==> config.mk <==
export PLATFORM = asap7
export DESIGN_NAME = uc_multiciclo
export DESIGN_NICKNAME = d
export VERILOG_FILES = /design/src/rtl/uc_multiciclo.sv
export SDC_FILE = /design/constraint.sdc
export NUM_CORES = 1
export LEC_CHECK = 0
export ABC_AREA = 0
export CELL_PAD_IN_SITES_DETAIL_PLACEMENT = 0
export CELL_PAD_IN_SITES_GLOBAL_PLACEMENT = 1
export CORE_MARGIN = 1
export CORE_UTILIZATION = 52
export CORNER = TC
export CTS_BUF_LIST = BUFx4_ASAP7_75t_R BUFx8_ASAP7_75t_R BUFx16f_ASAP7_75t_R
export DETAILED_ROUTE_END_ITERATION = 7
export DONT_BUFFER_PORTS = 1
export HOLD_SLACK_MARGIN = 10.0
export PLACE_DENSITY_LB_ADDON = 0.2
export SLEW_MARGIN = 20
export SYNTH_ARGS = -nofsm -noshare
export SYNTH_HDL_FRONTEND = slang
export SYNTH_SLANG_ARGS = --single-unit
==> constraint.sdc <==
# times in ps, capacitances in fF
create_clock -name clk -period 600 [get_ports clk]
set_input_delay 30 -clock clk [delete_from_list [all_inputs] [get_ports clk]]
set_output_delay 30 -clock clk [all_outputs]
set_load 1 [all_outputs]
==> src/rtl/uc_multiciclo.sv <==
// uc_multiciclo: multi-cycle MIPS control FSM with memory handshake, timeout trap, illegal-op trap and retire counter
module uc_multiciclo #(
  parameter int ALUOP_W     = 3,
  parameter int MEM_TIMEOUT = 16,
  parameter int CNT_W       = 32
) (
  input  logic               clk,
  input  logic               rst_n,
  input  logic [5:0]         OP,
  input  logic               mem_ready,
  output logic               PCWrite,
  output logic               PCWriteCond,
  output logic               IorD,
  output logic               MemRead,
  output logic               MemWrite,
  output logic               IRWrite,
  output logic               RegDst,
  output logic               MemToReg,
  output logic               RegWrite,
  output logic               ALUSrcA,
  output logic [1:0]         ALUSrcB,
  output logic [ALUOP_W-1:0] ALUOP,
  output logic [1:0]         PCSource,
  output logic               illegal_op,
  output logic               bus_err,
  output logic [3:0]         state,
  output logic [CNT_W-1:0]   instr_count
);
  typedef enum logic [3:0] {
    FETCH = 4'd0, DECODE = 4'd1, MEMADDR = 4'd2, MEMREAD = 4'd3, MEMWB = 4'd4, MEMWRITE = 4'd5,
    RTYPE_EX = 4'd6, ALU_WB = 4'd7, BRANCH = 4'd8, JUMP = 4'd9, IMM_EX = 4'd10, TRAP = 4'd11
  } stateT;
  localparam logic [5:0] OP_R = 6'b000000, OP_ADDI = 6'b001000, OP_SLTI = 6'b001010, OP_ANDI = 6'b001100,
                         OP_ORI = 6'b001101, OP_LW = 6'b100011, OP_SW = 6'b101011, OP_BEQ = 6'b000100,
                         OP_J = 6'b000010;
  localparam int WAIT_W = MEM_TIMEOUT > 1 ? $clog2(MEM_TIMEOUT) : 1;
  stateT curState, nextState;
  logic [WAIT_W-1:0] waitCnt;
  logic memWait, timeout, retire;
  assign state = curState;
  always_comb begin
    memWait = curState inside {FETCH, MEMREAD, MEMWRITE} && !mem_ready;
    // the cycle that would be the MEM_TIMEOUT-th held cycle traps instead of holding
    timeout = memWait && waitCnt == WAIT_W'(MEM_TIMEOUT - 1);
    nextState = FETCH;
    case (curState)
      FETCH:    nextState = mem_ready ? DECODE : FETCH;
      DECODE:   nextState = OP == OP_R ? RTYPE_EX :
                            OP inside {OP_ADDI, OP_SLTI, OP_ANDI, OP_ORI} ? IMM_EX :
                            OP inside {OP_LW, OP_SW} ? MEMADDR :
                            OP == OP_BEQ ? BRANCH :
                            OP == OP_J ? JUMP : TRAP;
      MEMADDR:  nextState = OP == OP_LW ? MEMREAD : MEMWRITE;
      MEMREAD:  nextState = mem_ready ? MEMWB : MEMREAD;
      MEMWRITE: nextState = mem_ready ? FETCH : MEMWRITE;
      RTYPE_EX: nextState = ALU_WB;
      IMM_EX:   nextState = ALU_WB;
      TRAP:     nextState = TRAP;
      default:  nextState = FETCH;
    endcase
    if (timeout) nextState = TRAP;
    retire = rst_n && nextState == FETCH && curState inside {MEMWB, MEMWRITE, ALU_WB, BRANCH, JUMP};
  end
  always_comb begin
    PCWrite = 1'b0;
    PCWriteCond = 1'b0;
    IorD = 1'b0;
    MemRead = 1'b0;
    MemWrite = 1'b0;
    IRWrite = 1'b0;
    RegDst = 1'b0;
    MemToReg = 1'b0;
    RegWrite = 1'b0;
    ALUSrcA = 1'b0;
    ALUSrcB = 2'b00;
    ALUOP = '0;
    PCSource = 2'b00;
    if (rst_n) begin
      case (curState)
        FETCH: begin
          MemRead = 1'b1;
          ALUSrcB = 2'b01;
          IRWrite = mem_ready;
          PCWrite = mem_ready;
        end
        DECODE: ALUSrcB = 2'b11;
        MEMADDR: begin
          ALUSrcA = 1'b1;
          ALUSrcB = 2'b10;
        end
        MEMREAD: begin
          MemRead = 1'b1;
          IorD = 1'b1;
        end
        MEMWB: begin
          MemToReg = 1'b1;
          RegWrite = 1'b1;
        end
        MEMWRITE: begin
          MemWrite = 1'b1;
          IorD = 1'b1;
        end
        RTYPE_EX: begin
          ALUSrcA = 1'b1;
          ALUOP = ALUOP_W'(3'b100);
        end
        ALU_WB: begin
          RegWrite = 1'b1;
          RegDst = OP == OP_R;
        end
        IMM_EX: begin
          ALUSrcA = 1'b1;
          ALUSrcB = 2'b10;
          ALUOP = OP == OP_SLTI ? ALUOP_W'(3'b001) :
                  OP == OP_ANDI ? ALUOP_W'(3'b010) :
                  OP == OP_ORI  ? ALUOP_W'(3'b011) : ALUOP_W'(3'b000);
        end
        BRANCH: begin
          ALUSrcA = 1'b1;
          ALUOP = ALUOP_W'(3'b101);
          PCWriteCond = 1'b1;
          PCSource = 2'b01;
        end
        JUMP: begin
          PCWrite = 1'b1;
          PCSource = 2'b10;
        end
        default: ;
      endcase
    end
  end
  always_ff @(posedge clk) begin
    if (!rst_n) begin
      curState <= FETCH;
      waitCnt <= '0;
      instr_count <= '0;
      illegal_op <= 1'b0;
      bus_err <= 1'b0;
    end else begin
      curState <= nextState;
      waitCnt <= memWait && nextState == curState ? waitCnt + 1'b1 : '0;
      instr_count <= instr_count + CNT_W'(retire);
      illegal_op <= illegal_op | (curState == DECODE && nextState == TRAP);
      bus_err <= bus_err | timeout;
    end
  end
endmodule

Word-level counts from Yosys, hierarchy flattened --
Cells that the tools add are included.
Storage, ports and cells: word-level logic and storage cells 92, input port bits 9, bits in registers 42, output and inout bits 55
Operators by class: reductions and logical operators 21, eq/ne operators 22, bitwise gates (word level) 2, multiplexer cells 40, add/sub/neg operators 2
Operators by type and width (number):
- adder 32 x 1 -> 32 bit | 1
- case mux 4 bit (7 select lines) | 1
- == test 4 bit (second input constant) | 6
- == test 6 x 4 -> 1 bit (second input constant) | 4
- two-way mux 1 bit | 20
- == test 4 x 3 -> 1 bit (second input constant) | 4
- two-way mux 4 bit | 4
- two-way mux 2 bit | 7
- == test 6 bit (second input constant) | 2
- two-way mux 3 bit | 4
- OR reduction 2 bit | 5
- case mux 3 bit (3 select lines) | 1
- == test 4 x 2 -> 1 bit (second input constant) | 2
- logical NOT 4 bit | 2
- == test 6 x 2 -> 1 bit (second input constant) | 1
- == test 6 x 3 -> 1 bit (second input constant) | 1
- logical AND 1 bit | 6
- logical NOT 6 bit | 1
- case mux 2 bit (3 select lines) | 1
- nonzero test 5 bit | 1
- adder 4 x 1 -> 4 bit (second input constant) | 1
- == test 4 x 1 -> 1 bit (second input constant) | 1
- == test 4 bit | 1
- case mux 2 bit (2 select lines) | 1
- other kinds (8) | 9

Longest topological paths before layout --
Gate-level depths: netlist (run 1).
word-level depth 12, mapped depth 9, gate-level depth less buffers 8

Worst setup path before layout (run 1) --
No wires, ideal clock.
kind reg2reg, from register curState[1], in the netlist state[1], to register instr_count[6], setup time 20.2 ps, arrival time 346.7 ps, data required time 579.8 ps, buffers on the path 1, stages on the path, launching flop included 10, setup slack 233.1 ps, period minus slack after synthesis 366.9 ps, path through DFFHQNx1 -> XNOR2x1 -> AND4x2 -> OA21x2 -> OR4x1 -> AO211x2 -> BUFx6f -> OR4x1 -> OAI21x1 -> AND3x2
Between the ends: cells in the longest elaborated chain, start to end 9, elaborated cells on any way between the ends 23, classes of those cells add/sub (1); eq/ne (11); mux (2); reduce/logical (9)
Ends and longest elaborated chain:
- from (decl) | line 37 | stateT curState, nextState;
- from (signal assigned) | line 140 | curState <= nextState;
- parallel branches: the longest is 7 deep, another holds case mux 4 bit (7 select lines)
- logical AND 1 bit (*) | line 62 | retire = rst_n && nextState == FETCH && curState inside {MEMWB, MEMWRITE, ALU_WB, BRANCH, JUMP};
- adder 32 x 1 -> 32 bit (*) | line 142 | instr_count <= instr_count + CNT_W'(retire);
- to (signal assigned) | line 142
- to (decl) | line 27 | output logic [CNT_W-1:0] instr_count
Mark *: on every way between the ends. A chain may end at the register's enable or synchronous reset.

Worst setup path after layout (run 1) --
from register curState[1], in the netlist state[1], to register instr_count[23]
The elaborated chain is that of the path after synthesis.

==> summary.md, run 1 <==
| Metric | Value |
|---|---|
| Status | `finished, final reports clean` |
| Rows | `30` |
| Mapped Area | `36.70 µm²` |
| RSZ-0062 raised after global routing | `no` |
| Initial Util | `54.13%` |
| Critical path launch point type | `register` |
| RD Place Congestion | `between 0.5 and 0.6` |
| CTS sink count | `42` |
| Maximum clock insertion buffer count | `2` |
| Final setup viols | `0` |
| FILL cells | `371` |
| Buf/Inv on CP | `0` |
| Worst clock skew | `3.662 ps` |
| Sequential Area | `12.25 µm²` |
| Critical Path RT | `645 ps` |
| M3 WL | `285 µm` |
| DRC viols | `0` |
| Cells after Synth | `299` |
| Synth warnings | `1` |
| Crit path max-delay family | `simple AND/OR/NAND/NOR gates` |
| Core ar. | `a little under 70 µm²` |
| Worst-skew pair later-pin latency | `roughly 56 ps` |
| Slowest stage cell, crit path | `DFFHQNx1` |
| Min-delay worst type | `primary input to register` |
| H-Tree Depth | `2` |
| Number of global-route vias before repair | `2,244` |
| DRT antenna net count | `0` |
| Arrival time worst endpoint | `about 460 ps` |
| Starting DRC count in detailed routing | `60` |
| Largest net degree at the start of global routing | `39` |
| Distinct cells, synth | `33` |
| Final Hold Viols | `0` |
| Clock transition at path regs | `roughly 24 ps` |
| Dpl cells | `roughly 350` |
| First-pass GRT wire length | `between 1000 and 1500 µm` |
| Worst-margin pin slew | `131.0 ps` |
| Post-CTS setup buffers | `0` |
| Critical Path End Type | `register` |
| Top_reg_cell synth | `DFFHQNx1` |
| CTS tree | `built` |
| Most frequent cells in the layout | `44 x INVx1, 42 x DFFHQNx1, 31 x AND2x2` |
| Min Tclk post-route | `415.0 ps` |
| Critical path, cell by cell | `XNOR2x1 > AND4x2 > OA21x2 > OR4x1 > AO211x2 > OR5x1 > XNOR2x2 > AND2x2` |
| Slew HR | `59.06%` |
| Yosys reg bits | `42` |
| PD cells | `4785 nW/µm²` |
| Leakage | `34.53 nW` |
| Ports | `64` |
| Slew Limit Fails | `0` |
| Die ar. | `108.2 µm²` |
| Ant. Diodes | `0` |
| Share of layout cells above drive strength 1 | `25.76%` |
| Final TNS setup | `0 ps` |
| Critical path fanouts, max | `14` |
| VDD IR max | `~1.1 mV` |
| Maxcap violations | `0` |
| Syn_area_per_cell | `0.1227 µm²` |
| Async set-reset flop share out of synthesis | `0%` |
| P&R area growth vs syn | `4.012%` |
| Seq/Total Area, Yosys | `33.37%` |
| Slowest Stage Delay on Critical Path | `97 ps` |
| GR Overflow Total | `0` |
| Setup CP Type | `register to register` |
| Tcrit/Tclk final | `69.16%` |
| Fmax | `2410 MHz` |
| Commonest non-fill, non-tap cell in the layout | `INVx1` |
| Non-filler instance count after layout | `roughly 360` |
| CTS buffer count | `5` |
| CTS Root Cell | `BUFx4` |
| Detail Route M4 WL | `79 µm` |
| Drt pass-1 iters | `3` |
| Die Wd | `roughly 10 µm` |
| Mean routed wirelength per cell | `1.851 µm` |
| Post-synth net total | `between 300 and 400` |
| Via density | `6.966` |
| WL M2 | `273 µm` |
| GRT Util Overall | `7.511%` |
| Fin nets | `~300` |
| Area occupied by multi-input gates | `about 21 µm²` |
| IO Port Bufs | `0` |
| Die Height | `10.40 µm` |
| Post-Route WL | `657 µm` |
| DR vias | `between 2,000 and 2,500` |
| Post-DP HPWL | `482.2 µm` |
==> registers in the layout (all words and copies together) (netlist names) <==
name and flops:
instr_count 32, illegal_op 1, state 4, bus_err 1, waitCnt 4
==> routing by layer <==
layer	global-route usage [%]	part of all wire [%]	vias up
M1	-	-	1000
M2	17.53	42	1324
M3	13.18	43	124
M4	4.361	12	25
M5	1.922	2.9	0
M6	0	0	0
M7	0	0	-
==> stage by stage <==
stage	area, µm²	utilization, %	setup WS [ps]	power (mW)	hold slack [ps]
5_1_grt	38.17	56.30	174.5	0.1876	16.17
3_3_place_gp	37.27	54.97	192.3	0.1376	35.86
2_1_floorplan	36.70	-	233.1	0.1377	59.93
3_5_place_dp	37.27	54.97	188.8	0.1374	35.65
4_1_cts	38.17	56.30	186.7	0.1837	14.98
6_report	38.17	56.30	185.0	0.1827	14.18
==> final timing paths <==
kind                              start                    endpoint  slack, ps  depth (start not counted)
hold / removal                mem_ready       waitCnt[2]$_SDFF_PN0_         14                          3
setup reg to reg    state[1]$_SDFF_PN0_  instr_count[23]$_SDFF_PN0_        185                          8
hold reg to reg   waitCnt[2]$_SDFF_PN0_       waitCnt[2]$_SDFF_PN0_         66                          2
setup / recovery    state[1]$_SDFF_PN0_  instr_count[23]$_SDFF_PN0_        185                          8
==> kinds of logic (layout without fill, tap and decap cells) <==
logic type | after synthesis | in the layout | synth area share (%)
xor gates and xnor gates | 23 | 23 | 10.41
and+or+nand+nor | 134 | 134 | 34.56
AOI/OAI and AO/OA | 40 | 40 | 12.63
buffers and inverters | 60 | 56 | 9.019
DFF | 42 | 42 | 33.37
==> tightest hold or removal path, stage by stage <==
cell	delay [ps]
INVx1	9
AND5x1	28
AND3x1	19
==> repair_timing <==
item	CTS	global route
hold buffers	2	0
gates resized for setup	0	0
hold endpoints to repair	41	0
setup endpoints to repair	0	0
==> cell type report <==
| class | instances | share of cell area [%] |
|---|---|---|
| clock inverters | 1 | 0.1910 |
| multi-input cells | 197 | 55.39 |
| flip-flops and latches | 42 | 32.09 |
| inverters | 47 | 5.577 |
| well taps | 60 | 4.584 |
| repair buffers | 2 | 0.3820 |
| clock buffers | 6 | 1.795 |
==> cells in the mapped netlist, drive strengths merged, types with 3 or more instances <==
library cell	number	share of area (%)
AND5	5	2.1
OAI21	8	2.5
AO21	15	3.6
XOR2	3	1.3
INV	47	5.8
DFFHQN	42	33
OR4	16	4.4
XNOR2	20	9.1
NOR2	9	2.1
OR5	8	2.5
OR3	18	4.3
OR2	3	0.72
AND3	29	7.0
AND2	31	7.4
NAND2	9	2.1
BUF	13	3.2
OA211	6	1.9
OA21	4	1.1
AND4	5	1.4
==> power breakdown <==
part	internal (mW)	switching, mW	total (mW)	leakage [nW]
clock	0.0214	0.0262	0.0476	0.912
combinational	0.0206	0.0204	0.0411	24.4
sequential	0.0868	0.00718	0.0940	9.21
(Power assumes the default switching activity.)
==> run 2: changes to the inputs <==
Settings changed: CORE_UTILIZATION 52 to 44.
Clock period 600 ps to 333 ps, I/O delays scaled along.
==> summary.md, run 2 (synthesis results as in run 1) <==
| Metric | Value |
|---|---|
| Pwr Total | `412.4 µW` |
| First-pass GRT wire length | `1299 µm` |
| Via density | `approximately 6.5` |
| FILL cells | `487` |
| VDD IR max | `2.408 mV` |
| Slowest stage cell, crit path | `DFFHQNx1` |
| Clk network pwr share | `26.6%` |
| Drt pass-1 iters | `3` |
| Fin util | `57.50%` |
| Min-delay worst type | `primary input to register` |
| Reg power frac | `roughly two fifths` |
| Non-filler instance count after layout | `445` |
| Die Wd | `about 11 µm` |
| Number of global-route vias before repair | `2,789` |
| H-Tree Depth | `2` |
| Ports | `64` |
| CTS tree | `built` |
| Largest net degree at the start of global routing | `52` |
| CTS buffer count | `5` |
| Largest register by flop count | `instr_count` |
| Post-DP HPWL | `563.2 µm` |
| DRC viols | `0` |
| WHS | `-33.18 ps` |
| Commonest non-fill, non-tap cell in the layout | `BUFx3` |
| Die ar. | `between 100 and 150 µm²` |
| P&R area growth vs syn | `26.66%` |
| Leakage | `49.66 nW` |
| Slowest Stage Delay on Critical Path | `69 ps` |
| Mean routed wirelength per cell | `1.796 µm` |
| Critical path fanouts, max | `7` |
| Gate power share | `about 34%` |
| Cell internal pwr | `roughly 300 µW` |
| CTS sink count | `42` |
| Violated checks | `negative hold slack, negative setup slack` |
| Arrival time worst endpoint | `399 ps` |
| IO Port Bufs | `0` |
| Critical Path End Type | `register` |
| M3 WL | `375 µm` |
| Ant. Diodes | `0` |
| Maxcap violations | `0` |
| Fin nets | `between 300 and 400` |
| Post-route cell area | `roughly 46 µm²` |
| Fmax | `2841 MHz` |
| PD cells | `8873 nW/µm²` |
| Critical Path RT | `380 ps` |
| Initial Util | `45.40%` |
| WL M2 | `308 µm` |
| Core ar. | `80.83 µm²` |
| Share of layout cells above drive strength 1 | `43.54%` |
| Maximum clock insertion buffer count | `2` |
| Area occupied by multi-input gates | `21.96 µm²` |
| Post-Route WL | `799 µm` |
| Final Hold Viols | `33` |
| CTS Root Cell | `BUFx4` |
| Switching share of total power | `about 28%` |
| Buf/Inv on CP | `1` |
| Hold-fix buffers at CTS | `20` |
| Status | `finished, violations left` |
| Min Tclk post-route | `352.0 ps` |
| Worst-margin pin slew | `75.43 ps` |
| Most frequent cells in the layout | `60 x BUFx3, 44 x INVx1, 42 x DFFHQNx1` |
| Net load switching power | `116.5 µW` |
| Die Height | `11.13 µm` |
| Worst-skew pair later-pin latency | `57 ps` |
| Sequential Area | `between 10 and 15 µm²` |
| Dpl cells | `405` |
| GR Overflow Total | `0` |
| Max reg flops | `32` |
| Setup WS post-layout | `-18.95 ps` |
| RSZ-0062 raised after global routing | `yes` |
| Rows | `33` |
| Worst clock skew | `2.964 ps` |
| Final setup viols | `27` |
| Setup CP Type | `register to register` |
| GRT Util Overall | `8.087%` |
| Crit path max-delay family | `simple AND/OR/NAND/NOR gates` |
| Tcrit/Tclk final | `105.7%` |
| Critical path launch point type | `register` |
| Slew HR | `76.43%` |
| Critical path, cell by cell | `BUFx6f > NOR2x2 > OA211x2 > OR4x2 > AO211x2 > OR5x1 > XNOR2x2 > AND2x2` |
| Detail Route M4 WL | `88 µm` |
| RD Place Congestion | `~0.55` |
| Clock transition at path regs | `26 ps` |
| Starting DRC count in detailed routing | `91` |
| Slew Limit Fails | `0` |
| DR vias | `slightly below 3,000` |
| Placed Area | `42.19 µm²` |
| DRT antenna net count | `0` |
## run 2: changes by cell type in the layout (fill, tap and decap cells not counted), sizes merged
cell,delta
BUF,+82
AO211,+2
## run 2: worst register-to-register path: cells and delay by family (launching register included)
kind / cells / stage delay [ps]
AO/OA/AOI/OAI: 2 / 78
XOR/XNOR: 1 / 30
buffers and inverters: 1 / 27
flip-flops: 1 / 69
AND/OR/NAND/NOR: 4 / 137
## run 2: stage by stage
stage	setup TNS (ps)	setup slack [ps]
after floorplan	-369.3	-32.63
after global placement	-233.3	-24.48
after detailed placement	-338.0	-28.66
after CTS	-241.7	-17.67
after global routing	-494.5	-24.72
final	-297.4	-18.95
## run 2: worst paths after layout
kind | from | to | slack [ps] | cells after the start
setup / recovery | state[0]$_SDFF_PN0_ | instr_count[28]$_SDFF_PN0_ | -19 | 8
hold / removal | rst_n | instr_count[30]$_SDFF_PN0_ | -33 | 1
setup reg to reg | state[0]$_SDFF_PN0_ | instr_count[28]$_SDFF_PN0_ | -19 | 8
hold reg to reg | instr_count[30]$_SDFF_PN0_ | instr_count[30]$_SDFF_PN0_ | 69 | 2
## run 2: metal layers
metal,vias up,global-route usage (%),part of all wire (%)
M1,1169,-,-
M2,1565,17.97,39
M3,140,15.36,47
M4,29,4.017,11
M5,0,2.137,3.4
M6,0,0,0
M7,-,0,0
## run 2: what timing repair did
item,in CTS,in global routing
gates resized for setup,6,3
setup endpoints to repair,27,31
pin swaps,32,10
cloned,2,0
hold endpoints to repair,42,35
setup buffers,9,1
## run 2: area by class of cell
type | count | share of cell area (%)
repair buffers | 83 | 15.37
flip-flops and latches | 42 | 26.35
inverters | 47 | 4.611
multi-input cells | 199 | 47.24
clock buffers | 7 | 2.164
well taps | 66 | 4.141
clock inverters | 1 | 0.1255
## run 2: power by group through the flow
stage | sequential (mW) | combinational [mW] | clock, mW
global route | 0.162 | 0.147 | 0.115
CTS | 0.161 | 0.138 | 0.110
detailed placement | 0.168 | 0.114 | 0
floorplan | 0.169 | 0.0793 | 0
finish | 0.161 | 0.141 | 0.110
global placement | 0.168 | 0.114 | 0
==> run 3: changes to the inputs <==
Settings changed: SKIP_LAST_GASP set to 1.
==> summary.md, run 3 (synthesis results as in run 1) <==
| Metric | Value |
|---|---|
| Status | `finished, violations left` |
| Violated checks | `negative hold slack, negative setup slack` |
| Fin util | `between 50% and 60%` |
| WL M2 | `307 µm` |
| Slew Limit Fails | `0` |
| FILL cells | `487` |
| Critical Path RT | `between 300 and 400 ps` |
| Largest net degree at the start of global routing | `52` |
| Cell internal pwr | `295.9 µW` |
| Setup CP Type | `register to register` |
| Worst clock skew | `around 4 ps` |
| CTS Root Cell | `BUFx4` |
| CTS tree | `built` |
| Net load switching power | `116.8 µW` |
| Post-Route WL | `801 µm` |
| M3 WL | `378 µm` |
| GR Overflow Total | `0` |
| Critical Path End Type | `register` |
| Starting DRC count in detailed routing | `101` |
| Tcrit/Tclk final | `105.3%` |
| Fmax | `2851 MHz` |
| WHS | `-32.42 ps` |
| RD Place Congestion | `0.5516` |
| Leakage | `49.87 nW` |
| Min Tclk post-route | `between 300 and 400 ps` |
| DRT antenna net count | `0` |
| DR vias | `2,937` |
| Max reg flops | `32` |
| Drt pass-1 iters | `3` |
| Maxcap violations | `0` |
| Die Height | `11.13 µm` |
| Clock transition at path regs | `27 ps` |
| DRC viols | `0` |
| Arrival time worst endpoint | `398 ps` |
| Maximum clock insertion buffer count | `2` |
| Setup WS post-layout | `-17.78 ps` |
| Clk network pwr share | `26.6%` |
| Ant. Diodes | `0` |
| Worst-margin pin slew | `74.12 ps` |
| RSZ-0062 raised after global routing | `yes` |
| GRT Util Overall | `8.087%` |
| Core ar. | `80.83 µm²` |
| Critical path launch point type | `register` |
| Via density | `6.585` |
| Critical path fanouts, max | `7` |
| Final setup viols | `27` |
| Die Wd | `11.13 µm` |
| Die ar. | `123.9 µm²` |
| Detail Route M4 WL | `88 µm` |
| Sequential Area | `12.25 µm²` |
| Gate power share | `34.2%` |
| Area occupied by multi-input gates | `21.96 µm²` |
| Switching share of total power | `between 20% and 30%` |
| IO Port Bufs | `0` |
| Number of global-route vias before repair | `2,789` |
| Worst R2R Path Depth | `8` |
| Largest register by flop count | `instr_count` |
| Post-DP HPWL | `563.2 µm` |
| Pwr Total | `412.7 µW` |
| Ports | `64` |
| Rows | `33` |
| P&R area growth vs syn | `26.90%` |
| Most frequent cells in the layout | `61 x BUFx3, 44 x INVx1, 42 x DFFHQNx1` |
| Min-delay worst type | `primary input to register` |
| PD cells | `8862 nW/µm²` |
| Post-route cell area | `about 47 µm²` |
| Final Hold Viols | `33` |
| Fin nets | `388` |
| CTS buffer count | `5` |
| Reg power frac | `39.1%` |
| First-pass GRT wire length | `1299 µm` |
| CTS sink count | `42` |
| Hold path depth | `1` |
| H-Tree Depth | `2` |
| VDD IR max | `2.412 mV` |
| Initial Util | `45.40%` |
| Worst-skew pair later-pin latency | `58 ps` |
| Mean routed wirelength per cell | `1.796 µm` |
| Slew HR | `76.84%` |
| Placed Area | `42.19 µm²` |
| Commonest non-fill, non-tap cell in the layout | `BUFx3` |
| Hold-fix buffers at CTS | `20` |
| Share of layout cells above drive strength 1 | `43.68%` |
-- run 3: path summary, 6_finish.rpt --
kind	startpoint	to	slack, ps
setup reg to reg	state[0]$_SDFF_PN0_	instr_count[28]$_SDFF_PN0_	-18
setup / recovery	state[0]$_SDFF_PN0_	instr_count[28]$_SDFF_PN0_	-18
hold reg to reg	instr_count[30]$_SDFF_PN0_	instr_count[30]$_SDFF_PN0_	69
hold / removal	rst_n	instr_count[30]$_SDFF_PN0_	-32
-- run 3: layout make-up --
cell class / instances / share of cell area, %
repair buffers: 84 / 15.53
multi-input cells: 199 / 47.15
flip-flops and latches: 42 / 26.30
clock inverters: 1 / 0.1252
inverters: 47 / 4.602
well taps: 66 / 4.133
clock buffers: 7 / 2.160
-- run 3: power by group through the flow --
stage	Combinational, mW	Clock (mW)	Sequential [mW]
6_report	0.141	0.110	0.161
2_1_floorplan	0.0793	0	0.169
3_3_place_gp	0.114	0	0.168
4_1_cts	0.138	0.110	0.161
5_1_grt	0.147	0.115	0.162
3_5_place_dp	0.114	0	0.168
-- run 3: what timing repair did --
item                                    4_1_cts  5_1_grt
endpoints found under the setup margin       27       31
gates resized for setup                       6        3
cloned                                        2        0
setup buffers                                 9        2
pin swaps                                    31       11
hold endpoints to repair                     42       35
-- run 3: stage by stage --
step / setup slack [ps] / TNS, ps / hold slack (ps) / instances
global route: -24.72 / -494.1 / -35.36 / 446
finish: -17.78 / -283.0 / -32.42 / 446
detailed placement: -28.66 / -338.0 / 24.25 / 405
global placement: -24.48 / -233.3 / 24.20 / 405
floorplan: -32.63 / -369.3 / 46.58 / 299
CTS: -17.67 / -242.4 / -40.78 / 444
-- run 3: metal layers --
metal  global-route usage (%)  up-vias  share of wire [%]
M6                          0        0                  0
M3                      15.36      144                 47
M1                          -     1171                  -
M5                      2.137        0                3.4
M7                          0        -                  0
M4                      4.017       29                 11
M2                      17.97     1593                 38
-- run 3: critical path, stage by stage, from the launching register on --
cell and delay [ps]:
DFFHQNx1 69, BUFx6f 27, NOR2x2 12, OA211x2 40, OR4x2 57, AO211x2 38, OR5x1 49, XNOR2x2 30
AND2x2 19
